==> config.mk <==
export PLATFORM = ihp-sg13g2
export DESIGN_NAME = md_ctrl
export DESIGN_NICKNAME = d
export VERILOG_FILES = /design/src/rtl/md_pkg.sv /design/src/rtl/md_ctrl.sv
export SDC_FILE = /design/constraint.sdc
export NUM_CORES = 1
export LEC_CHECK = 0
export BUFFER_PORTS_ARGS = -buffer_cell sg13g2_buf_2
export CORE_ASPECT_RATIO = 1.75
export CORE_MARGIN = 20
export CORE_UTILIZATION = 30
export CTS_CLUSTER_DIAMETER = 200
export DETAILED_ROUTE_END_ITERATION = 12
export PLACE_DENSITY = 0.72
export RECOVER_POWER = 50
export SYNTH_ARGS = -nofsm -noshare
export SYNTH_HDL_FRONTEND = slang
export SYNTH_SLANG_ARGS = --single-unit
==> constraint.sdc <==
create_clock -name clk -period 0.85 [get_ports clk]
set_clock_uncertainty 0.05 [all_clocks]
set_input_delay 0.1275 -clock clk [delete_from_list [all_inputs] [get_ports clk]]
set_output_delay 0.1275 -clock clk [all_outputs]
set_load 0.01 [all_outputs]
==> src/rtl/md_pkg.sv <==
// Shared definitions for the multiply/divide controller: HI/LO op encodings,
// controller state encoding and small op-classification helpers.
package md_pkg;

    typedef enum logic [2:0] {
        MD_MULT  = 3'b000,
        MD_MULTU = 3'b001,
        MD_DIV   = 3'b010,
        MD_DIVU  = 3'b011,
        MD_MTHI  = 3'b100,
        MD_MTLO  = 3'b101,
        MD_MFHI  = 3'b110,
        MD_MFLO  = 3'b111
    } md_op_e;

    typedef enum logic [1:0] {
        ST_IDLE  = 2'd0,
        ST_ISSUE = 2'd1,
        ST_WAIT  = 2'd2,
        ST_READ  = 2'd3
    } md_state_e;

    localparam int WAIT_CNT_W = 5;

    // Multiply/divide ops start the unit; mthi/mtlo only write a register.
    function automatic logic is_arith(input logic [2:0] op);
        return ~op[2];
    endfunction

    function automatic logic is_read(input logic [2:0] op);
        return op[2] & op[1];
    endfunction

endpackage

==> src/rtl/md_ctrl.sv <==
// md_ctrl: issue controller between the pipeline and the multiply/divide unit.
// Stalls the front end while the unit is busy, relays HI/LO reads, aborts hung ops.
module md_ctrl
    import md_pkg::*;
#(
    parameter int WIDTH = 32,
    parameter int WDOG  = 15
) (
    input  logic             clk,
    input  logic             reset,
    input  logic             req_valid,
    input  logic [2:0]       req_op,
    input  logic [WIDTH-1:0] req_srca,
    input  logic [WIDTH-1:0] req_srcb,
    input  logic             int_req,
    output logic             req_ready,
    output logic             stall,
    output logic             md_start,
    output logic [2:0]       md_op,
    output logic [WIDTH-1:0] md_srca,
    output logic [WIDTH-1:0] md_srcb,
    output logic             md_int_req,
    input  logic             md_busy,
    input  logic [WIDTH-1:0] md_hi,
    input  logic [WIDTH-1:0] md_lo,
    output logic             rd_valid,
    output logic [WIDTH-1:0] rd_data,
    output logic             wdog_err
);

    localparam logic [WAIT_CNT_W-1:0] WDOG_CNT = WAIT_CNT_W'(WDOG);

    md_state_e             state, state_n;
    md_op_e                op_q;
    logic [WIDTH-1:0]      srca_q, srcb_q;
    logic [WAIT_CNT_W-1:0] wait_cnt;
    logic                  accept;
    logic                  wdog_hit;

    // Gating with reset keeps req_ready low while the block is held in reset.
    assign req_ready  = reset & (state == ST_IDLE) & ~int_req;
    assign accept     = req_valid & req_ready;
    assign stall      = req_valid & ~req_ready;
    assign md_int_req = int_req;
    assign md_srca    = srca_q;
    assign md_srcb    = srcb_q;
    assign wdog_hit   = (state == ST_WAIT) & md_busy & (wait_cnt == WDOG_CNT);

    // NOTE: state registers use non-blocking assignments so every flop samples
    // pre-edge values; blocking here would create order-dependent simulation.
    always_ff @(posedge clk or negedge reset) begin
        if (!reset) begin
            state    <= ST_IDLE;
            op_q     <= MD_MULT;
            srca_q   <= '0;
            srcb_q   <= '0;
            wait_cnt <= '0;
            wdog_err <= 1'b0;
        end else begin
            state <= state_n;
            if (accept) begin
                op_q   <= md_op_e'(req_op);
                srca_q <= req_srca;
                srcb_q <= req_srcb;
            end
            // Zero on every cycle outside WAIT, so it starts from 0 on entry.
            wait_cnt <= (state == ST_WAIT) ? wait_cnt + 1'b1 : '0;
            if (wdog_hit) begin
                wdog_err <= 1'b1;
            end
        end
    end

    // NOTE: every output of this block gets a default first, so no path
    // leaves a signal unassigned and no latch is inferred.
    always_comb begin
        state_n  = state;
        md_start = 1'b0;
        md_op    = MD_MULT;
        rd_valid = 1'b0;
        rd_data  = '0;
        case (state)
            ST_IDLE: begin
                if (accept) begin
                    state_n = is_read(req_op) ? ST_READ : ST_ISSUE;
                end
            end
            ST_ISSUE: begin
                // An interrupt here makes the unit drop the start; skip WAIT.
                md_start = is_arith(op_q);
                md_op    = op_q;
                state_n  = (is_arith(op_q) && !int_req) ? ST_WAIT : ST_IDLE;
            end
            ST_WAIT: begin
                if (!md_busy || wdog_hit) begin
                    state_n = ST_IDLE;
                end
            end
            ST_READ: begin
                rd_valid = 1'b1;
                rd_data  = (op_q == MD_MFHI) ? md_hi : md_lo;
                state_n  = ST_IDLE;
            end
            default: state_n = ST_IDLE;
        endcase
    end

endmodule

==> ihp-sg13g2_excerpts/config.mk <==
# From ihp-sg13g2/config.mk (excerpt)
# A value set with ?= is a default, which the design's own settings replace.
export DONT_USE_CELLS += \
sg13g2_lgcp_1 \
sg13g2_sighold \
sg13g2_slgcp_1 \
sg13g2_dfrbp_2
export IO_PLACER_V ?= Metal2
export IO_PLACER_H ?= Metal3
export MIN_ROUTING_LAYER    ?= Metal2
export MAX_ROUTING_LAYER    ?= Metal5
==> ihp-sg13g2_excerpts/tech.lef <==
# From ihp-sg13g2/lef/sg13g2_tech.lef (excerpt)
LAYER Metal2
  TYPE ROUTING ;
  DIRECTION VERTICAL ;
  PITCH 0.48 ;
  WIDTH 0.20 ;
END Metal2
LAYER Metal3
  TYPE ROUTING ;
  DIRECTION HORIZONTAL ;
  PITCH 0.42 ;
  WIDTH 0.20 ;
END Metal3
LAYER Metal4
  TYPE ROUTING ;
  DIRECTION VERTICAL ;
  PITCH 0.48 ;
  WIDTH 0.20 ;
END Metal4
LAYER Metal5
  TYPE ROUTING ;
  DIRECTION HORIZONTAL ;
  PITCH 0.42 ;
  WIDTH 0.20 ;
END Metal5
# From ihp-sg13g2/lef/sg13g2_stdcell.lef (excerpt)
SITE CoreSite
  CLASS CORE ;
  SIZE 0.48 BY 3.78 ;
END CoreSite
==> ihp-sg13g2_excerpts/setRC.tcl <==
# From ihp-sg13g2/setRC.tcl (excerpt)
# kohm/um and pF/um, for estimates until the routed wires are extracted.
set_layer_rc -layer Metal2 -resistance 2.53519E-03 -capacitance 1.69121E-04
set_layer_rc -layer Metal3 -resistance 1.54329E-03 -capacitance 1.82832E-04
set_layer_rc -layer Metal4 -resistance 6.31424E-04 -capacitance 1.66454E-04
set_layer_rc -layer Metal5 -resistance 6.84051E-04 -capacitance 8.57431E-05
set_wire_rc -signal -resistance 2.07259E-03 -capacitance 1.73072E-04
set_wire_rc -clock -resistance 2.48603E-03 -capacitance 1.44812E-04
==> ihp-sg13g2_excerpts/cells.lib <==
/* Parts of the Liberty data used for synthesis and timing (excerpt, values as in the source).
   Cells: for some kinds of gate, the type with the most total area after synthesis. Some cells of
   the worst setup path after synthesis are included. Delay tables are given for some arcs of that
   path. Everything else is left out. */
/* ihp-sg13g2/lib/sg13g2_stdcell_typ_1p20V_25C.lib */
library (sg13g2_stdcell_typ_1p20V_25C) {
  delay_model : table_lookup;
  capacitive_load_unit (1,pf);
  leakage_power_unit : "1pW";
  time_unit : "1ns";
  voltage_unit : "1V";
  nom_temperature : 25;
  nom_voltage : 1.2;
  operating_conditions (sg13g2_stdcell_typ_1p20V_25C) {
    process : 1;
    temperature : 25;
    voltage : 1.2;
  }
  lu_table_template (TIMING_DELAY_7x7ds1) {
    variable_1 : input_net_transition;
    variable_2 : total_output_net_capacitance;
  }
  cell (sg13g2_and2_1) {
    area : 9.072;
    cell_leakage_power : 137.61;
    pin (X) {
      direction : "output";
      function : "(A*B)";
      max_capacitance : 0.3;
      timing () {
        related_pin : "B";
        timing_sense : positive_unate;
        timing_type : combinational;
        cell_fall (TIMING_DELAY_7x7ds1) {
          index_1 ("0.0186, 0.0966, 0.174, 0.3294, 0.6408, 1.263, 2.5074");
          index_2 ("0.001, 0.0234, 0.039, 0.0648, 0.108, 0.18, 0.3");
          values ( \
            "0.0614448, 0.117965, 0.153018, 0.210706, 0.306659, 0.466508, 0.732921", \
            "0.0973659, 0.155017, 0.190214, 0.247848, 0.344, 0.503835, 0.770086", \
            "0.120862, 0.179861, 0.215178, 0.272913, 0.36892, 0.528953, 0.795142", \
            "0.154212, 0.216689, 0.252002, 0.309939, 0.406068, 0.566132, 0.832455", \
            "0.199945, 0.269128, 0.304506, 0.362277, 0.458214, 0.618285, 0.88465", \
            "0.256306, 0.336777, 0.373573, 0.431159, 0.526749, 0.68673, 0.952606", \
            "0.325908, 0.424188, 0.463893, 0.524454, 0.62005, 0.77953, 1.04597" \
          );
        }
      }
    }
    pin (A) {
      direction : "input";
      capacitance : 0.00254256;
      rise_capacitance : 0.00254437;
      fall_capacitance : 0.00254074;
    }
    pin (B) {
      direction : "input";
      capacitance : 0.00253612;
      rise_capacitance : 0.0025895;
      fall_capacitance : 0.00248274;
    }
  }
  cell (sg13g2_buf_4) {
    area : 14.5152;
    cell_leakage_power : 337.354;
    pin (X) {
      direction : "output";
      function : "A";
      max_capacitance : 1.2;
    }
    pin (A) {
      direction : "input";
      capacitance : 0.00370215;
      rise_capacitance : 0.0038592;
      fall_capacitance : 0.00354511;
    }
  }
  cell (sg13g2_dfrbpq_1) {
    area : 48.9888;
    cell_leakage_power : 510.516;
    pin (Q) {
      direction : "output";
      function : "IQ";
      max_capacitance : 0.3;
      timing () {
        related_pin : "CLK";
        timing_sense : non_unate;
        timing_type : rising_edge;
        cell_rise (TIMING_DELAY_7x7ds1) {
          index_1 ("0.0186, 0.0966, 0.174, 0.3294, 0.6408, 1.263, 2.5074");
          index_2 ("0.001, 0.0234, 0.039, 0.0648, 0.108, 0.18, 0.3");
          values ( \
            "0.156312, 0.221556, 0.264872, 0.336742, 0.456284, 0.655461, 0.98727", \
            "0.193883, 0.259702, 0.303134, 0.374646, 0.494267, 0.693571, 1.02603", \
            "0.219552, 0.28525, 0.328671, 0.400172, 0.519756, 0.718981, 1.05283", \
            "0.258003, 0.323679, 0.367198, 0.438686, 0.558207, 0.75734, 1.0894", \
            "0.313349, 0.378983, 0.422406, 0.494019, 0.613563, 0.812697, 1.14462", \
            "0.389671, 0.455303, 0.498808, 0.570266, 0.689911, 0.889149, 1.22102", \
            "0.492522, 0.55849, 0.601935, 0.673454, 0.793027, 0.992345, 1.32417" \
          );
        }
      }
    }
    pin (CLK) {
      direction : "input";
      capacitance : 0.00276968;
      rise_capacitance : 0.00296935;
      fall_capacitance : 0.00253673;
    }
    pin (D) {
      direction : "input";
      capacitance : 0.00141962;
      rise_capacitance : 0.00140953;
      fall_capacitance : 0.00142972;
    }
    pin (RESET_B) {
      direction : "input";
      capacitance : 0.00508666;
      rise_capacitance : 0.00509659;
      fall_capacitance : 0.00507838;
    }
    ff (IQ,IQN) {
      clear : "RESET_B'";
      clocked_on : "CLK";
      next_state : "D";
    }
  }
  cell (sg13g2_mux2_1) {
    area : 18.144;
    cell_leakage_power : 246.339;
    pin (X) {
      direction : "output";
      function : "(!S*A0)+(S*A1)";
      max_capacitance : 0.3;
    }
    pin (A0) {
      direction : "input";
      capacitance : 0.00278055;
      rise_capacitance : 0.00282301;
      fall_capacitance : 0.00273808;
    }
    pin (A1) {
      direction : "input";
      capacitance : 0.00288461;
      rise_capacitance : 0.0029269;
      fall_capacitance : 0.00284232;
    }
    pin (S) {
      direction : "input";
      capacitance : 0.00505031;
      rise_capacitance : 0.00509659;
      fall_capacitance : 0.00500403;
    }
  }
}
==> The excerpt's cells in the synthesized netlist <==
{ "synth_cells_by_type": {"columns": ["cell", "n", "area_um2"], "rows": [
  ["dfrbpq_1", 75, 3674.2],
  ["mux2_1", 99, 1796.3],
  ["and2_1", 37, 335.7],
  ["buf_4", 5, 72.6],
  ["types not in the excerpt (18)", 43, 451.8],
  ["total", 259, 6330.4]
]} }

==> Cell delays on the worst setup path before layout <==
No wires, ideal clock.
{ "synth_launch": {"kind": "flip-flop to output port", "launch_clock_arrival_ns": 0.0000} }
{ "synth_arcs": {"columns": ["cell", "pins", "edges", "input_transition_ns", "load_pF", "cell_delay_ns", "t_out_ns"], "rows": [
  ["dfrbpq_1", "CLK -> Q", "rise -> rise", 0.0000, 0.0077, 0.1669, 0.1669],
  ["nand3b_1", "A_N -> Y", "rise -> rise", 0.0430, 0.0023, 0.0691, 0.2360],
  ["buf_1", "A -> X", "rise -> rise", 0.0369, 0.0182, 0.1080, 0.3439],
  ["buf_2", "A -> X", "rise -> rise", 0.0832, 0.0510, 0.1639, 0.5079],
  ["mux2_1", "S -> X", "rise -> fall", 0.1128, 0.0025, 0.1808, 0.6887],
  ["and2_1", "B -> X", "fall -> fall", 0.0333, 0.0100, 0.0910, 0.7797]
]} }
{ "synth_capture": {"arrival_time_ns": 0.7797, "required_ns": 0.6725, "path_slack_ns": -0.1072} }

==> run metrics <==
root buffer selected by CTS buf_8; Total Routing Usage GR 0.08505; slew at the pin closest to its max-slew limit 238.6 ps; nature of the critical path startpoint flip-flop; Netlist Area Pre-Place 0.006330 mm²; routed wirelength normalized by instance count 34.33 µm; worst-case headroom to the max-slew limit 0.9049; Power, Total 12.81 mW; worst hold start req_valid; multiplexer area fraction after synthesis 0.2837; fin crit share 1.589; post-route antenna net violation count 0; drc violations 0; Static Leak 690.0 nW; end-of-flow core utilization 0.5830; Bufs on Longest Clock Path 2; Worst-path clk slew 30 ps; Worst Setup Slack post-DPL -204.6 ps; post-synthesis xor/xnor area fraction 0.009172; HP Class in -> reg; average via count per standard cell 5.280; critical path start-end classification reg -> out; upper clock frequency limit 0.7402 GHz; final estimated routing congestion in global placement 0.6222; Arrival @ worst endpoint 1170 ps; placed wire-length estimate 16,560 µm; Worst EP required 670 ps; Setup crit end kind output port; Yosys cell types 22; initial core utilization 0.3061; maximum vdd ir drop 0.01125 V; height of the chip 232.2 µm; final count of pins violating max slew 0; average cell area after synthesis 24.44 µm²; synthesized net count 395; leading register cell type out of synthesis dfrbpq_1; commonest cells after routing, fill and taps aside buf_2, mux2_1, dfrbpq_1, dlygate4sd3_1, buf_1; PwrDens 1063 mW/mm²; number of standard cells after synthesis 259; Final min period 1351 ps; simple-gate area share of the yosys netlist 0.08942; number of hold violations in the final report 0; initial DRC count 140; Worst Path Max Fanout 8; hold slack final 31.99 ps; main combinational cell family by area after synthesis multiplexers; CTS sink count 75; Yosys warnings 1; worst-skew pair later-pin latency 290 ps; final setup fails 108; worst reg2reg path depth 9; pins over their fanout limit 1; register area share after synthesis 0.5804; core footprint 0.02068 mm²; Die Wd 149.8 µm; FP Rows 50; count of inserted antenna diode cells 0; number of register bits inferred by synthesis 75; max-cap violation count 0; wire length of the first global-routing pass 31,410 µm; compound-cell area share of the yosys netlist 0.002006; post-route insts no fill 656; number of cells after detailed placement 542; total number of vias 3,464; Tap Cells 0; area grow syn2layout 90.48%; die area 0.03478 mm²; via count of the first global-routing pass 3,701; final critical-path setup slack -501.0 ps; outcome finished with violations; pin count of the biggest net entering global routing 17; final net count 779; unrepaired setup endpoints after global routing true; first element of the critical path op_q[0]; share of final-layout standard cells stronger than drive strength 1 0.4787; WL final 22,520 µm; count of boundary I/O pins 241; TritonCTS clock tree built; H-tree levels 4; port buffer count 240; failing checks fanout limit, setup timing; drt first pass iters 4; leading cell type in the layout, fill and taps excluded buf_2; TritonCTS buffer count 17; critical register-to-register path startpoint state[1]; Remaining Overflow, GRT 0; number of cells traversed by the worst hold path 3; antenna violations before repair 0
-- flip-flops by register name, indices dropped and copies added, names as in the netlist --
name and cells:
md_srca 32, md_srcb 32, wait_cnt 5, op_q 3, state 2, wdog_err 1
-- cells by family (layout without fill, tap and decap cells) --
group	count (synthesis)	after routing
AO/OA/AOI/OAI	1	1
XOR/XNOR	4	4
buffers and inverters	19	416
flip-flops	75	75
multiplexers	99	99
AND/OR/NAND/NOR	61	61
-- critical path, stage by stage (launching register included) --
cell and delay (ps):
dfrbpq_1 170, nand3b_1 100, buf_4 110, buf_8 90
buf_1 70, mux2_1 140, and2_1 100, buf_2 90
-- metal layers --
metal	routed length [µm]	share of wire	vias to the layer above	global-route usage
Metal5	1	0.000044	-	0
Metal3	10030	0.45	92	0.1268
Metal1	-	-	1740	-
Metal2	11750	0.52	1630	0.2187
Metal4	732	0.033	2	0.004281
-- where the power goes --
part,total (mW),switching (mW),internal (mW)
Combinational,2.62,0.968,1.65
Clock,4.15,1.19,2.96
Sequential,6.04,0.287,5.76
-- area by class of cell --
cell class              instances  area [µm²]
inverters                       3       23.59
multi-input cells             165        2457
clock buffers                  27       821.9
fillers                       993        8626
clock inverters                 5       27.22
flip-flops and latches         75        3680
repair buffers                381        5049
-- repair_timing --
item,CTS,global route
pin swaps,29,12
setup endpoints to repair,107,113
hold buffers,67,0
setup buffers,14,11
endpoints found under the hold margin,67,0
resized for setup,39,51
-- synthesized netlist by cell type (2+ instances only) --
cell type	instances	area, µm²
buf_4	5	72.58
dfrbpq_1	75	3674
nor2b_1	2	18.14
xnor2_1	2	29.03
xor2_1	2	29.03
buf_2	3	27.22
nand2b_1	3	27.22
nand3_1	3	27.22
and2_1	37	335.7
nand3b_1	3	38.10
buf_8	3	70.76
nor2_1	6	43.55
inv_1	3	16.33
buf_1	5	36.29
nand2_1	2	14.52
mux2_1	99	1796
-- worst paths after layout --
check,to,slack [ps]
max,rd_data[20],-500
min reg2reg,wdog_err,240
min,state[1],30
max in group asynchronous,md_srcb[25],0
max reg2reg,md_srcb[6],-370
min in group asynchronous,md_srcb[9],240
-- metrics by stage --
| step | TNS [ps] | cell area (µm²) |
|---|---|---|
| after detailed placement | -20650 | 9048 |
| after CTS | -29420 | 11490 |
| after floorplan | -1701 | 6447 |
| after global routing | -46240 | 12060 |
| after global placement | -19230 | 9048 |
| final | -39950 | 12060 |
Note: power is estimated with default switching activity, not from simulation.
